<file path="src/rtl/lcd_read_fsm_if.sv">
// Bus bundle between a read requester and the HD44780 4-bit read engine,
// carrying both the request/response handshake and the LCD pin-side lines.
interface lcd_read_fsm_if;
    // Request/response: start is a one-cycle (or held) request sampled only
    // while idle; rd_valid is a one-cycle strobe qualifying rd_data and
    // poll_timeout; busy is high from accept until the engine is idle again.
    logic       start;
    logic       rs_sel;
    logic       busy;
    logic [7:0] rd_data;
    logic       rd_valid;
    logic       poll_timeout;
    logic [3:0] SF_D_in;
    logic       LCD_E;
    logic       LCD_RS;
    logic       LCD_RW;
    logic       bus_req;

    modport master (
        output start, rs_sel, SF_D_in,
        input  busy, rd_data, rd_valid, poll_timeout,
        input  LCD_E, LCD_RS, LCD_RW, bus_req
    );

    modport slave (
        input  start, rs_sel, SF_D_in,
        output busy, rd_data, rd_valid, poll_timeout,
        output LCD_E, LCD_RS, LCD_RW, bus_req
    );
endinterface

</file>
<file path="src/rtl/lcd_read_fsm.sv">
// HD44780 4-bit read engine: one byte as two E-pulsed nibble reads, high first.
// Optional busy-flag re-polling is enabled with the LCD_BUSY_POLL_EN macro.
module lcd_read_fsm #(
    parameter int SETUP_CYC      = 2,
    parameter int E_HIGH_CYC     = 12,
    parameter int HOLD_CYC       = 1,
    parameter int NIBBLE_GAP_CYC = 50,
    parameter int POLL_MAX       = 255
) (
    input  logic          clk,
    input  logic          reset,
    lcd_read_fsm_if.slave bus,
    output logic [3:0]    dbg_state
);

    typedef enum logic [3:0] {
        IDLE, SETUP_HI, E_HI, HOLD_HI, GAP,
        SETUP_LO, E_LO, HOLD_LO, DONE, POLL_WAIT
    } state_t;

    // The poll counter is 8 bits wide, so the re-read limit must fit in it.
    if (POLL_MAX < 1 || POLL_MAX > 255) begin : g_poll_max_range
        $error("POLL_MAX must be in 1..255");
    end

    state_t      state;
    logic [11:0] cnt;
    logic [11:0] limit;
    logic        step_done;
    logic        rs_lat;
    logic        active;
    logic [7:0]  rd_data;

`ifdef LCD_BUSY_POLL_EN
    logic [7:0]  poll_cnt;
    logic        poll_to;
`endif

    always_comb begin
        limit = 12'd1;
        case (state)
            SETUP_HI, SETUP_LO: limit = 12'(SETUP_CYC);
            E_HI, E_LO:         limit = 12'(E_HIGH_CYC);
            HOLD_HI, HOLD_LO:   limit = 12'(HOLD_CYC);
            GAP, POLL_WAIT:     limit = 12'(NIBBLE_GAP_CYC);
            default:            limit = 12'd1;
        endcase
    end

    assign step_done = (cnt == limit - 12'd1);

    always_ff @(posedge clk) begin
        if (reset) begin
            state   <= IDLE;
            cnt     <= 12'd0;
            rs_lat  <= 1'b0;
            rd_data <= 8'h00;
`ifdef LCD_BUSY_POLL_EN
            poll_cnt <= 8'd0;
            poll_to  <= 1'b0;
`endif
        end else begin
            case (state)
                IDLE: begin
                    if (bus.start) begin
                        state  <= SETUP_HI;
                        cnt    <= 12'd0;
                        rs_lat <= bus.rs_sel;
`ifdef LCD_BUSY_POLL_EN
                        poll_cnt <= 8'd0;
                        poll_to  <= 1'b0;
`endif
                    end
                end
                DONE: begin
                    state <= IDLE;
                    cnt   <= 12'd0;
                end
                default: begin
                    if (!step_done) begin
                        cnt <= cnt + 12'd1;
                    end else begin
                        cnt <= 12'd0;
                        case (state)
                            SETUP_HI: state <= E_HI;
                            E_HI: begin
                                // Sample on the final E-high cycle so the
                                // LCD's output delay has fully elapsed.
                                state        <= HOLD_HI;
                                rd_data[7:4] <= bus.SF_D_in;
                            end
                            HOLD_HI:  state <= GAP;
                            GAP:      state <= SETUP_LO;
                            SETUP_LO: state <= E_LO;
                            E_LO: begin
                                state        <= HOLD_LO;
                                rd_data[3:0] <= bus.SF_D_in;
                            end
                            HOLD_LO: begin
`ifdef LCD_BUSY_POLL_EN
                                // BF (bit 7) set on a status read: wait a gap
                                // and re-read, until the re-read budget runs out.
                                if (!rs_lat && rd_data[7]) begin
                                    if (poll_cnt < 8'(POLL_MAX)) begin
                                        state    <= POLL_WAIT;
                                        poll_cnt <= poll_cnt + 8'd1;
                                    end else begin
                                        state   <= DONE;
                                        poll_to <= 1'b1;
                                    end
                                end else begin
                                    state <= DONE;
                                end
`else
                                state <= DONE;
`endif
                            end
                            POLL_WAIT: state <= SETUP_HI;
                            default:   state <= IDLE;
                        endcase
                    end
                end
            endcase
        end
    end

    // Moore outputs straight from the registered state: no extra latency.
    assign active       = (state != IDLE) && (state != DONE);
    assign bus.LCD_E    = (state == E_HI) || (state == E_LO);
    assign bus.LCD_RW   = active;
    assign bus.LCD_RS   = active && rs_lat;
    assign bus.bus_req  = active;
    assign bus.busy     = (state != IDLE);
    assign bus.rd_valid = (state == DONE);
    assign bus.rd_data  = rd_data;
    assign dbg_state    = state;

`ifdef LCD_BUSY_POLL_EN
    assign bus.poll_timeout = poll_to;
`else
    assign bus.poll_timeout = 1'b0;
`endif

endmodule

</file>
<file path="src/flat_wrapper.sv">
// flat-port wrapper written by rule: the top's interface ports become plain ports
module lcd_read_fsm_flat 
#(
    parameter int SETUP_CYC      = 2,
    parameter int E_HIGH_CYC     = 12,
    parameter int HOLD_CYC       = 1,
    parameter int NIBBLE_GAP_CYC = 50,
    parameter int POLL_MAX       = 255
)
  (clk, reset, dbg_state, bus_start, bus_rs_sel, bus_SF_D_in, bus_busy, bus_rd_data, bus_rd_valid, bus_poll_timeout, bus_LCD_E, bus_LCD_RS, bus_LCD_RW, bus_bus_req);
  lcd_read_fsm_if bus_i ();
  input  logic clk;
  input  logic reset;
  output logic [3:0] dbg_state;
  input wire logic [$bits(bus_i.start)-1:0] bus_start;
  input wire logic [$bits(bus_i.rs_sel)-1:0] bus_rs_sel;
  input wire logic [$bits(bus_i.SF_D_in)-1:0] bus_SF_D_in;
  output wire logic [$bits(bus_i.busy)-1:0] bus_busy;
  output wire logic [$bits(bus_i.rd_data)-1:0] bus_rd_data;
  output wire logic [$bits(bus_i.rd_valid)-1:0] bus_rd_valid;
  output wire logic [$bits(bus_i.poll_timeout)-1:0] bus_poll_timeout;
  output wire logic [$bits(bus_i.LCD_E)-1:0] bus_LCD_E;
  output wire logic [$bits(bus_i.LCD_RS)-1:0] bus_LCD_RS;
  output wire logic [$bits(bus_i.LCD_RW)-1:0] bus_LCD_RW;
  output wire logic [$bits(bus_i.bus_req)-1:0] bus_bus_req;
  assign bus_i.start = bus_start;
  assign bus_i.rs_sel = bus_rs_sel;
  assign bus_i.SF_D_in = bus_SF_D_in;
  assign bus_busy = bus_i.busy;
  assign bus_rd_data = bus_i.rd_data;
  assign bus_rd_valid = bus_i.rd_valid;
  assign bus_poll_timeout = bus_i.poll_timeout;
  assign bus_LCD_E = bus_i.LCD_E;
  assign bus_LCD_RS = bus_i.LCD_RS;
  assign bus_LCD_RW = bus_i.LCD_RW;
  assign bus_bus_req = bus_i.bus_req;
  lcd_read_fsm #(.SETUP_CYC(SETUP_CYC), .E_HIGH_CYC(E_HIGH_CYC), .HOLD_CYC(HOLD_CYC), .NIBBLE_GAP_CYC(NIBBLE_GAP_CYC), .POLL_MAX(POLL_MAX)) u_core (.clk(clk), .reset(reset), .bus(bus_i), .dbg_state(dbg_state));
endmodule
</file>
<file path="config.mk">
export PLATFORM = asap7
export DESIGN_NAME = lcd_read_fsm_flat
export DESIGN_NICKNAME = d
export VERILOG_FILES = /design/src/rtl/lcd_read_fsm_if.sv /design/src/rtl/lcd_read_fsm.sv /design/src/flat_wrapper.sv
export SDC_FILE = /design/constraint.sdc
export NUM_CORES = 1
export LEC_CHECK = 0
export ABC_AREA = 1
export BUFFER_PORTS_ARGS = -buffer_cell BUFx2_ASAP7_75t_R
export CORE_AREA = 1 1 11 8.3
export CORNER = TC
export CTS_CLUSTER_DIAMETER = 10
export DETAILED_ROUTE_END_ITERATION = 6
export DIE_AREA = 0 0 12 9.3
export PLACE_DENSITY_LB_ADDON = 0.25
export SYNTH_ARGS = -nofsm -noshare
export SYNTH_HDL_FRONTEND = slang
export SYNTH_SLANG_ARGS = --single-unit
export TNS_END_PERCENT = 50
</file>
<file path="constraint.sdc">
# times in ps, capacitances in fF
create_clock -name clk -period 390 [get_ports clk]
set_input_delay 58.5 -clock clk [delete_from_list [all_inputs] [get_ports clk]]
set_output_delay 58.5 -clock clk [all_outputs]
set_load 5 [all_outputs]
</file>
==> results.py, run 1 <==
metrics = {
    "critical_path": {
        "r2r_start": "u_core.limit[1]$_DFF_P_",
        "crit_required_ps": 433,
        "end_kind": "flip-flop",
        "criticalPathCategory": "reg2reg",
        "critPathMaxFanout": 5,
        "r2r_end": "u_core.limit[1]$_DFF_P_",
        "arrival_ps": 406,
        "r2r_cells": 12,
        "r2r_slack_ps": 27,
        "cp-start-kind": "flip-flop",
    },
    "timing": {
        "fin_setup_tns_ps": 0,
        "fmax_mhz": 2750,
        "rsz0062_at_grt": "false",
        "setup_slack_ps": 26.6,
        "fin_crit_sh_pct": 93.2,
        "final_hold_viol_count": 0,
        "post-route-min-period_ps": 363,
        "slew_violations": 0,
        "tightest_slew_ps": 84.6,
        "slew_headroom_pct": 73.6,
        "finClkSkew_ps": 4.00,
        "setup_viol": 0,
    },
    "floorplan": {
        "rows": 26,
        "die-area_um2": 112,
        "die_h_um": 9.30,
        "initial_utilization_pct": 43.9,
        "die_w_um": 12,
        "ioPinCount": 27,
        "core_um2": 69.8,
    },
    "placed_design": {
        "placed_area_um2": 33.1,
        "gp_congestion": 0.548,
        "dp_cells": 330,
        "pre_cts_ws_ps": 28.5,
        "hpwl_um": 415,
        "numPortBuffers": 25,
    },
    "layout": {
        "final_area_um2": 33.9,
        "instances_no_fill": 338,
        "fin_nets": 293,
        "synthToLayoutAreaGrowth_pct": 10.8,
        "antenna_cells": 0,
        "utilization_pct": 48.7,
        "drive_gt1_share_pct": 23.1,
    },
    "min_path": {
        "min_path_type": "in2reg",
        "worst_hold_path.endpoint": "u_core.bus.rd_data[7]$_SDFFE_PP0P_",
        "min_path_cells": 3,
        "min_from": "bus_SF_D_in[3]",
    },
    "clock_network": {
        "cts_sinks": 29,
        "htreeDepth": 2,
        "cts_setup_buffers": 0,
        "ctsResizeCount": 0,
        "ctsHoldBuffers": 0,
        "cts_tree": "built",
        "clkLatencyLatePin_ps": 50,
        "clk_pin_slew_ps": 29,
        "cts_max_path_buffers": 2,
        "cts_buffers": 5,
        "root_buffer": "BUFx2",
    },
    "global_routing": {
        "grt_usage_pct": 5.97,
        "grt_pass1_wl_um": 873,
        "grt.overflow.total": 0,
        "grt_start_max_net_pins": 17,
        "grt_pass1_vias": 1924,
    },
    "detailed_routing": {
        "drc": 0,
        "drt-pass1-iter-count": 3,
        "detail-route-antenna-nets": 0,
        "vias": 2097,
        "wl_per_cell_um": 1.54,
        "vias_per_cell": 6.20,
        "finalWirelength_um": 521,
        "drtIter0Drc": 28,
    },
    "pwr": {
        "power_density_nw_per_um2": 14900,
        "power_leakage_nw": 29.0,
        "ir_drop_uv": 4840,
    },
    "logic_synthesis": {
        "synthFlopType": "DFFHQNx1",
        "synth_area_um2": 30.6,
        "ys_seq_area_share_pct": 27.6,
        "synth_seq_cells": 29,
        "syn-num-nets": 270,
        "yosysWarnings": 1,
        "avgSynthCellArea_um2": 0.117,
        "async_flop_share_pct": 0,
        "synth_cell_types": 33,
        "synthCells": 262,
    },
    "run_status": {
        "status": "finished clean",
    },
    "flow_run": {
        "maxCapViolCount": 0,
    },
}
## sequential cells by signal, indices dropped and copies added, names as in the netlist
register,count
u_core.dbg_state,4
u_core.bus.rd_data,8
u_core.rs_lat,1
u_core.limit,4
u_core.cnt,12
## cell usage after synthesis, drive strengths merged (6+ instances only)
| cell type | instances | area share, % |
|---|---|---|
| NAND3 | 14 | 7.3 |
| INV | 42 | 6.5 |
| OR3 | 9 | 2.6 |
| AND3 | 15 | 4.3 |
| DFFHQN | 29 | 28 |
| AND2 | 9 | 2.6 |
| NAND2 | 33 | 10 |
| AO21 | 15 | 4.3 |
| BUF | 12 | 3.6 |
| OAI21 | 14 | 5.3 |
| AOI21 | 18 | 6.9 |
| NOR3 | 6 | 3.6 |
| NOR2 | 25 | 7.3 |
## routing by layer
metal	vias up	GRT usage, %	wire (um)
M6	0	0	0
M7	-	0	0
M3	77	9.55	212
M4	20	2.24	39
M2	1107	15.3	250
M1	893	-	-
M5	0	2.24	18
## kinds of logic (layout without fill, tap and decap cells)
kind of cell           count (synthesis)  after routing  share of synthesized area (%)
AND/OR/NAND/NOR                      117            117                           39.6
AO/OA/AOI/OAI                         56             56                           19.9
buffers and inverters                 54             78                           10.0
flip-flops                            29             29                           27.6
XOR/XNOR                               5              5                           2.62
other                                  1              1                          0.143
## worst max path at each step
| stage | to | cells past startpoint | slack (ps) | startpoint |
|---|---|---|---|---|
| after floorplan | u_core.bus.rd_data[0]$_SDFFE_PP0P_ | 10 | 49 | u_core.limit[1]$_DFF_P_ |
| after global placement | u_core.limit[1]$_DFF_P_ | 12 | 33 | u_core.limit[1]$_DFF_P_ |
| after detailed placement | u_core.limit[1]$_DFF_P_ | 12 | 28 | u_core.limit[1]$_DFF_P_ |
| after CTS | u_core.limit[1]$_DFF_P_ | 12 | 28 | u_core.limit[1]$_DFF_P_ |
| after global routing | u_core.limit[1]$_DFF_P_ | 12 | 12 | u_core.limit[1]$_DFF_P_ |
| final | u_core.limit[1]$_DFF_P_ | 12 | 27 | u_core.limit[1]$_DFF_P_ |
## where the power goes
part / leakage (nW) / total, mW / switching (mW) / internal [mW]
Clock: 0.921 / 0.0646 / 0.0316 / 0.0330
Combinational: 21.7 / 0.315 / 0.202 / 0.113
Sequential: 6.39 / 0.125 / 0.0167 / 0.108
Total: 29.0 / 0.504 / 0.251 / 0.254
## through the flow
stage | total power, mW | hold slack [ps]
after detailed placement | 0.444 | 65.7
after CTS | 0.506 | 34.1
after floorplan | 0.410 | 64.3
final | 0.504 | 35.4
after global placement | 0.444 | 65.4
after global routing | 0.524 | 33.2
## layout make-up
class                   instances  area [um^2]
multi-input cells             178         19.1
fillers                       389         35.8
inverters                      42         1.98
well taps                      52         1.52
tie cells                       1       0.0437
repair buffers                 28         2.08
flip-flops and latches         29         8.46
clock buffers                   8        0.802
## layout by cell type (no fill, tap or decap)
cell type,netlist,layout
NAND2x1,30,30
DFFHQNx1,29,29
OR3x1,9,9
AND5x1,1,1
NOR3x2,1,1
INVx2,3,3
AOI22x1,1,1
BUFx10,0,1
XNOR2x2,1,1
BUFx3,3,3
NOR2x1,24,24
BUFx4f,0,2
NAND3x1,14,14
NOR3x1,5,5
AOI21x1,18,18
AND2x2,9,9
OR2x2,1,1
OR4x1,1,1
OA21x2,2,2
AND3x1,15,15
INVx8,1,1
OAI21x1,14,14
AO22x1,1,1
TIELOx1,1,1
BUFx2,7,30
AO21x1,15,15
NOR2x2,1,1
INVx1,38,38
NAND2x2,3,3
OA211x2,4,4
AND4x1,3,3
XOR2x2,4,4
AO32x1,1,1
## worst max-delay path: stages, from the launching register on
cell and delay, ps:
DFFHQNx1 75, NAND2x2 25, NAND2x1 29, NOR2x1 22
NOR2x1 19, AND2x2 23, NAND2x1 10, OAI21x1 35
NAND3x1 17, AOI21x1 38, NAND2x1 18, NOR2x1 18
OR2x2 23
No activity file was read; power rests on OpenSTA's default activity.
==> run 2, diff against run 1 <==
==> constraint.sdc (replaced) <==
# times in ps, capacitances in fF
create_clock -name clk -period 441 [get_ports clk]
set_input_delay 66.15 -clock clk [delete_from_list [all_inputs] [get_ports clk]]
set_output_delay 66.15 -clock clk [all_outputs]
set_load 5 [all_outputs]
==> run 2 against run 1 <==
  * Flip-flop and latch count unchanged
  * Worst setup slack better by 29 ps
  * Sequential share of layout area grew 0.26 points
  * Non-clock buffer count fell by 2
  * Design area fell by 1.0%
  * Critical path depth fell by 3
  * Critical path type unchanged
  * Register-to-register slack better by 29 ps
  * Clock-buffer cell count fell by 1
  * Via count is 3.5% higher
  * Power shrank 15%
==> results.py, run 2 (synthesis gave the netlist of run 1 again) <==
metrics = {
    "layout": {
        "antenna_cells": 0,
        "area.sequential_um2": 8.46,
        "mostFrequentLayoutCells": "INVx1 (38), BUFx2 (31), NAND2x1 (30), DFFHQNx1 (29), NOR2x1 (24)",
        "top_register": "u_core.cnt",
        "fin_nets": 291,
        "largest_register_ffs": 12,
        "instances_no_fill": 336,
        "multiInputGateArea_um2": 19.1,
        "synthToLayoutAreaGrowth_pct": 9.66,
        "fillers": 384,
        "layout_commonest_cell": "INVx1",
        "reg_top3": "u_core.cnt: 12 flops, u_core.bus.rd_data: 8 flops",
        "utilization_pct": 48.2,
        "drive_gt1_share_pct": 22.5,
    },
    "timing": {
        "fin_crit_sh_pct": 87.3,
        "hold_ws_ps": 42.6,
        "slew_headroom_pct": 69.9,
        "slew_violations": 0,
        "final_hold_viol_count": 0,
        "post-route-min-period_ps": 385,
        "fmax_mhz": 2600,
        "rsz0062_at_grt": "false",
        "tightest_slew_ps": 96.2,
        "finClkSkew_ps": 5.63,
        "setup_viol": 0,
        "fin_setup_tns_ps": 0,
    },
    "global_routing": {
        "grt.overflow.total": 0,
        "grt_usage_pct": 6.13,
        "grt_pass1_vias": 1956,
        "grt_start_max_net_pins": 18,
        "grt_pass1_wl_um": 893,
    },
    "flow_run": {
        "maxCapViolCount": 0,
    },
    "detailed_routing": {
        "wl_per_cell_um": 1.61,
        "vias_per_cell": 6.46,
        "finalWirelength_um": 542,
        "drc": 0,
        "drt-pass1-iter-count": 2,
        "detail-route-antenna-nets": 0,
        "drtIter0Drc": 66,
        "vias": 2171,
    },
    "floorplan": {
        "core_um2": 69.8,
        "die-area_um2": 112,
        "die_w_um": 12,
        "ioPinCount": 27,
        "initial_utilization_pct": 43.9,
        "die_h_um": 9.30,
        "rows": 26,
    },
    "critical_path": {
        "r2r_start": "u_core.dbg_state[0]$_SDFFE_PP0P_",
        "criticalPathCategory": "reg2reg",
        "critPathSlowestCell": "DFFHQNx1",
        "end_kind": "flip-flop",
        "r2r_cells": 9,
        "critPathMaxFanout": 17,
        "cp-start-kind": "flip-flop",
        "arrival_ps": 432,
        "critPathMaxStageDelay_ps": 81,
        "cpLargestDelayFamily": "simple AND/OR/NAND/NOR gates",
        "crit_chain": "AND3x1 > NAND2x2 > NOR2x2 > INVx8 > NAND3x1 > AOI21x1 > NAND2x1 > NOR2x1 > OR2x2",
        "crit_required_ps": 487,
        "r2r_end": "u_core.limit[1]$_DFF_P_",
        "path_buf_inv": 1,
        "r2r_slack_ps": 56,
    },
    "run_status": {
        "status": "finished clean",
    },
    "clock_network": {
        "cts_setup_buffers": 0,
        "cts_max_path_buffers": 2,
        "cts_buffers": 5,
        "ctsHoldBuffers": 0,
        "clk_pin_slew_ps": 31,
        "root_buffer": "BUFx2",
        "cts_sinks": 29,
        "clkLatencyLatePin_ps": 51,
        "htreeDepth": 2,
        "ctsResizeCount": 0,
        "cts_tree": "built",
    },
    "pwr": {
        "power_density_nw_per_um2": 12800,
        "ir_drop_uv": 3650,
        "power_leakage_nw": 28.5,
    },
    "placed_design": {
        "numPortBuffers": 25,
        "dp_cells": 328,
        "hpwl_um": 420,
        "gp_congestion": 0.529,
    },
    "min_path": {
        "worst_hold_path.endpoint": "u_core.bus.rd_data[5]$_SDFFE_PP0P_",
        "min_path_cells": 3,
        "min_path_type": "in2reg",
        "min_from": "bus_SF_D_in[1]",
    },
}
run 2: cell types whose count changed in the layout (fill, tap and decap cells not counted):
| cell | change |
|---|---|
| BUFx10 | -1 |
| BUFx3 | -2 |
| BUFx2 | +1 |
| BUFx4f | -1 |
| INVx3 | +1 |
run 2: tightest hold or removal path, stage by stage:
cell	delay [ps]
BUFx2	18
NAND3x1	15
AOI21x1	11
run 2: routing by layer:
metal,routed length [um],vias up,GRT usage [%]
M1,-,889,-
M2,268,1167,16.5
M3,215,98,9.30
M4,41,17,2.24
M5,17,0,2.13
M6,0,0,0
M7,0,-,0
run 2: through the flow:
step,setup slack [ps],total power [mW],instance area (um^2)
after global routing,42.2,0.448,33.6
after floorplan,99.9,0.363,30.6
after global placement,64.9,0.388,33.0
final,56.0,0.431,33.6
after detailed placement,65.3,0.388,33.0
after CTS,56.8,0.433,33.6
run 2: cell type report:
| type | instances | area share (%) |
|---|---|---|
| multi-input combinational | 178 | 56.7 |
| sequential | 29 | 25.2 |
| inverter | 42 | 5.90 |
| timing repair buffer | 26 | 5.69 |
| tap | 52 | 4.51 |
| clock buffer | 7 | 1.65 |
| clock inverter | 1 | 0.217 |
| tie | 1 | 0.130 |
run 2: worst max path at each step:
stage | from | end | slack (ps) | depth (start not counted)
floorplan | u_core.limit[1]$_DFF_P_ | u_core.bus.rd_data[0]$_SDFFE_PP0P_ | 100 | 10
global placement | u_core.dbg_state[0]$_SDFFE_PP0P_ | u_core.limit[0]$_DFF_P_ | 65 | 9
detailed placement | u_core.dbg_state[0]$_SDFFE_PP0P_ | u_core.limit[0]$_DFF_P_ | 65 | 9
CTS | u_core.dbg_state[0]$_SDFFE_PP0P_ | u_core.limit[1]$_DFF_P_ | 57 | 9
global route | u_core.dbg_state[1]$_SDFFE_PP0P_ | u_core.limit[1]$_DFF_P_ | 42 | 9
finish | u_core.dbg_state[0]$_SDFFE_PP0P_ | u_core.limit[1]$_DFF_P_ | 56 | 9
run 2: where the power goes:
group          internal, mW  switching [mW]  leakage [nW]
logic                0.0962           0.177          21.5
registers            0.0956          0.0149          6.39
clock network        0.0187          0.0283         0.622
total                 0.211           0.220          28.5
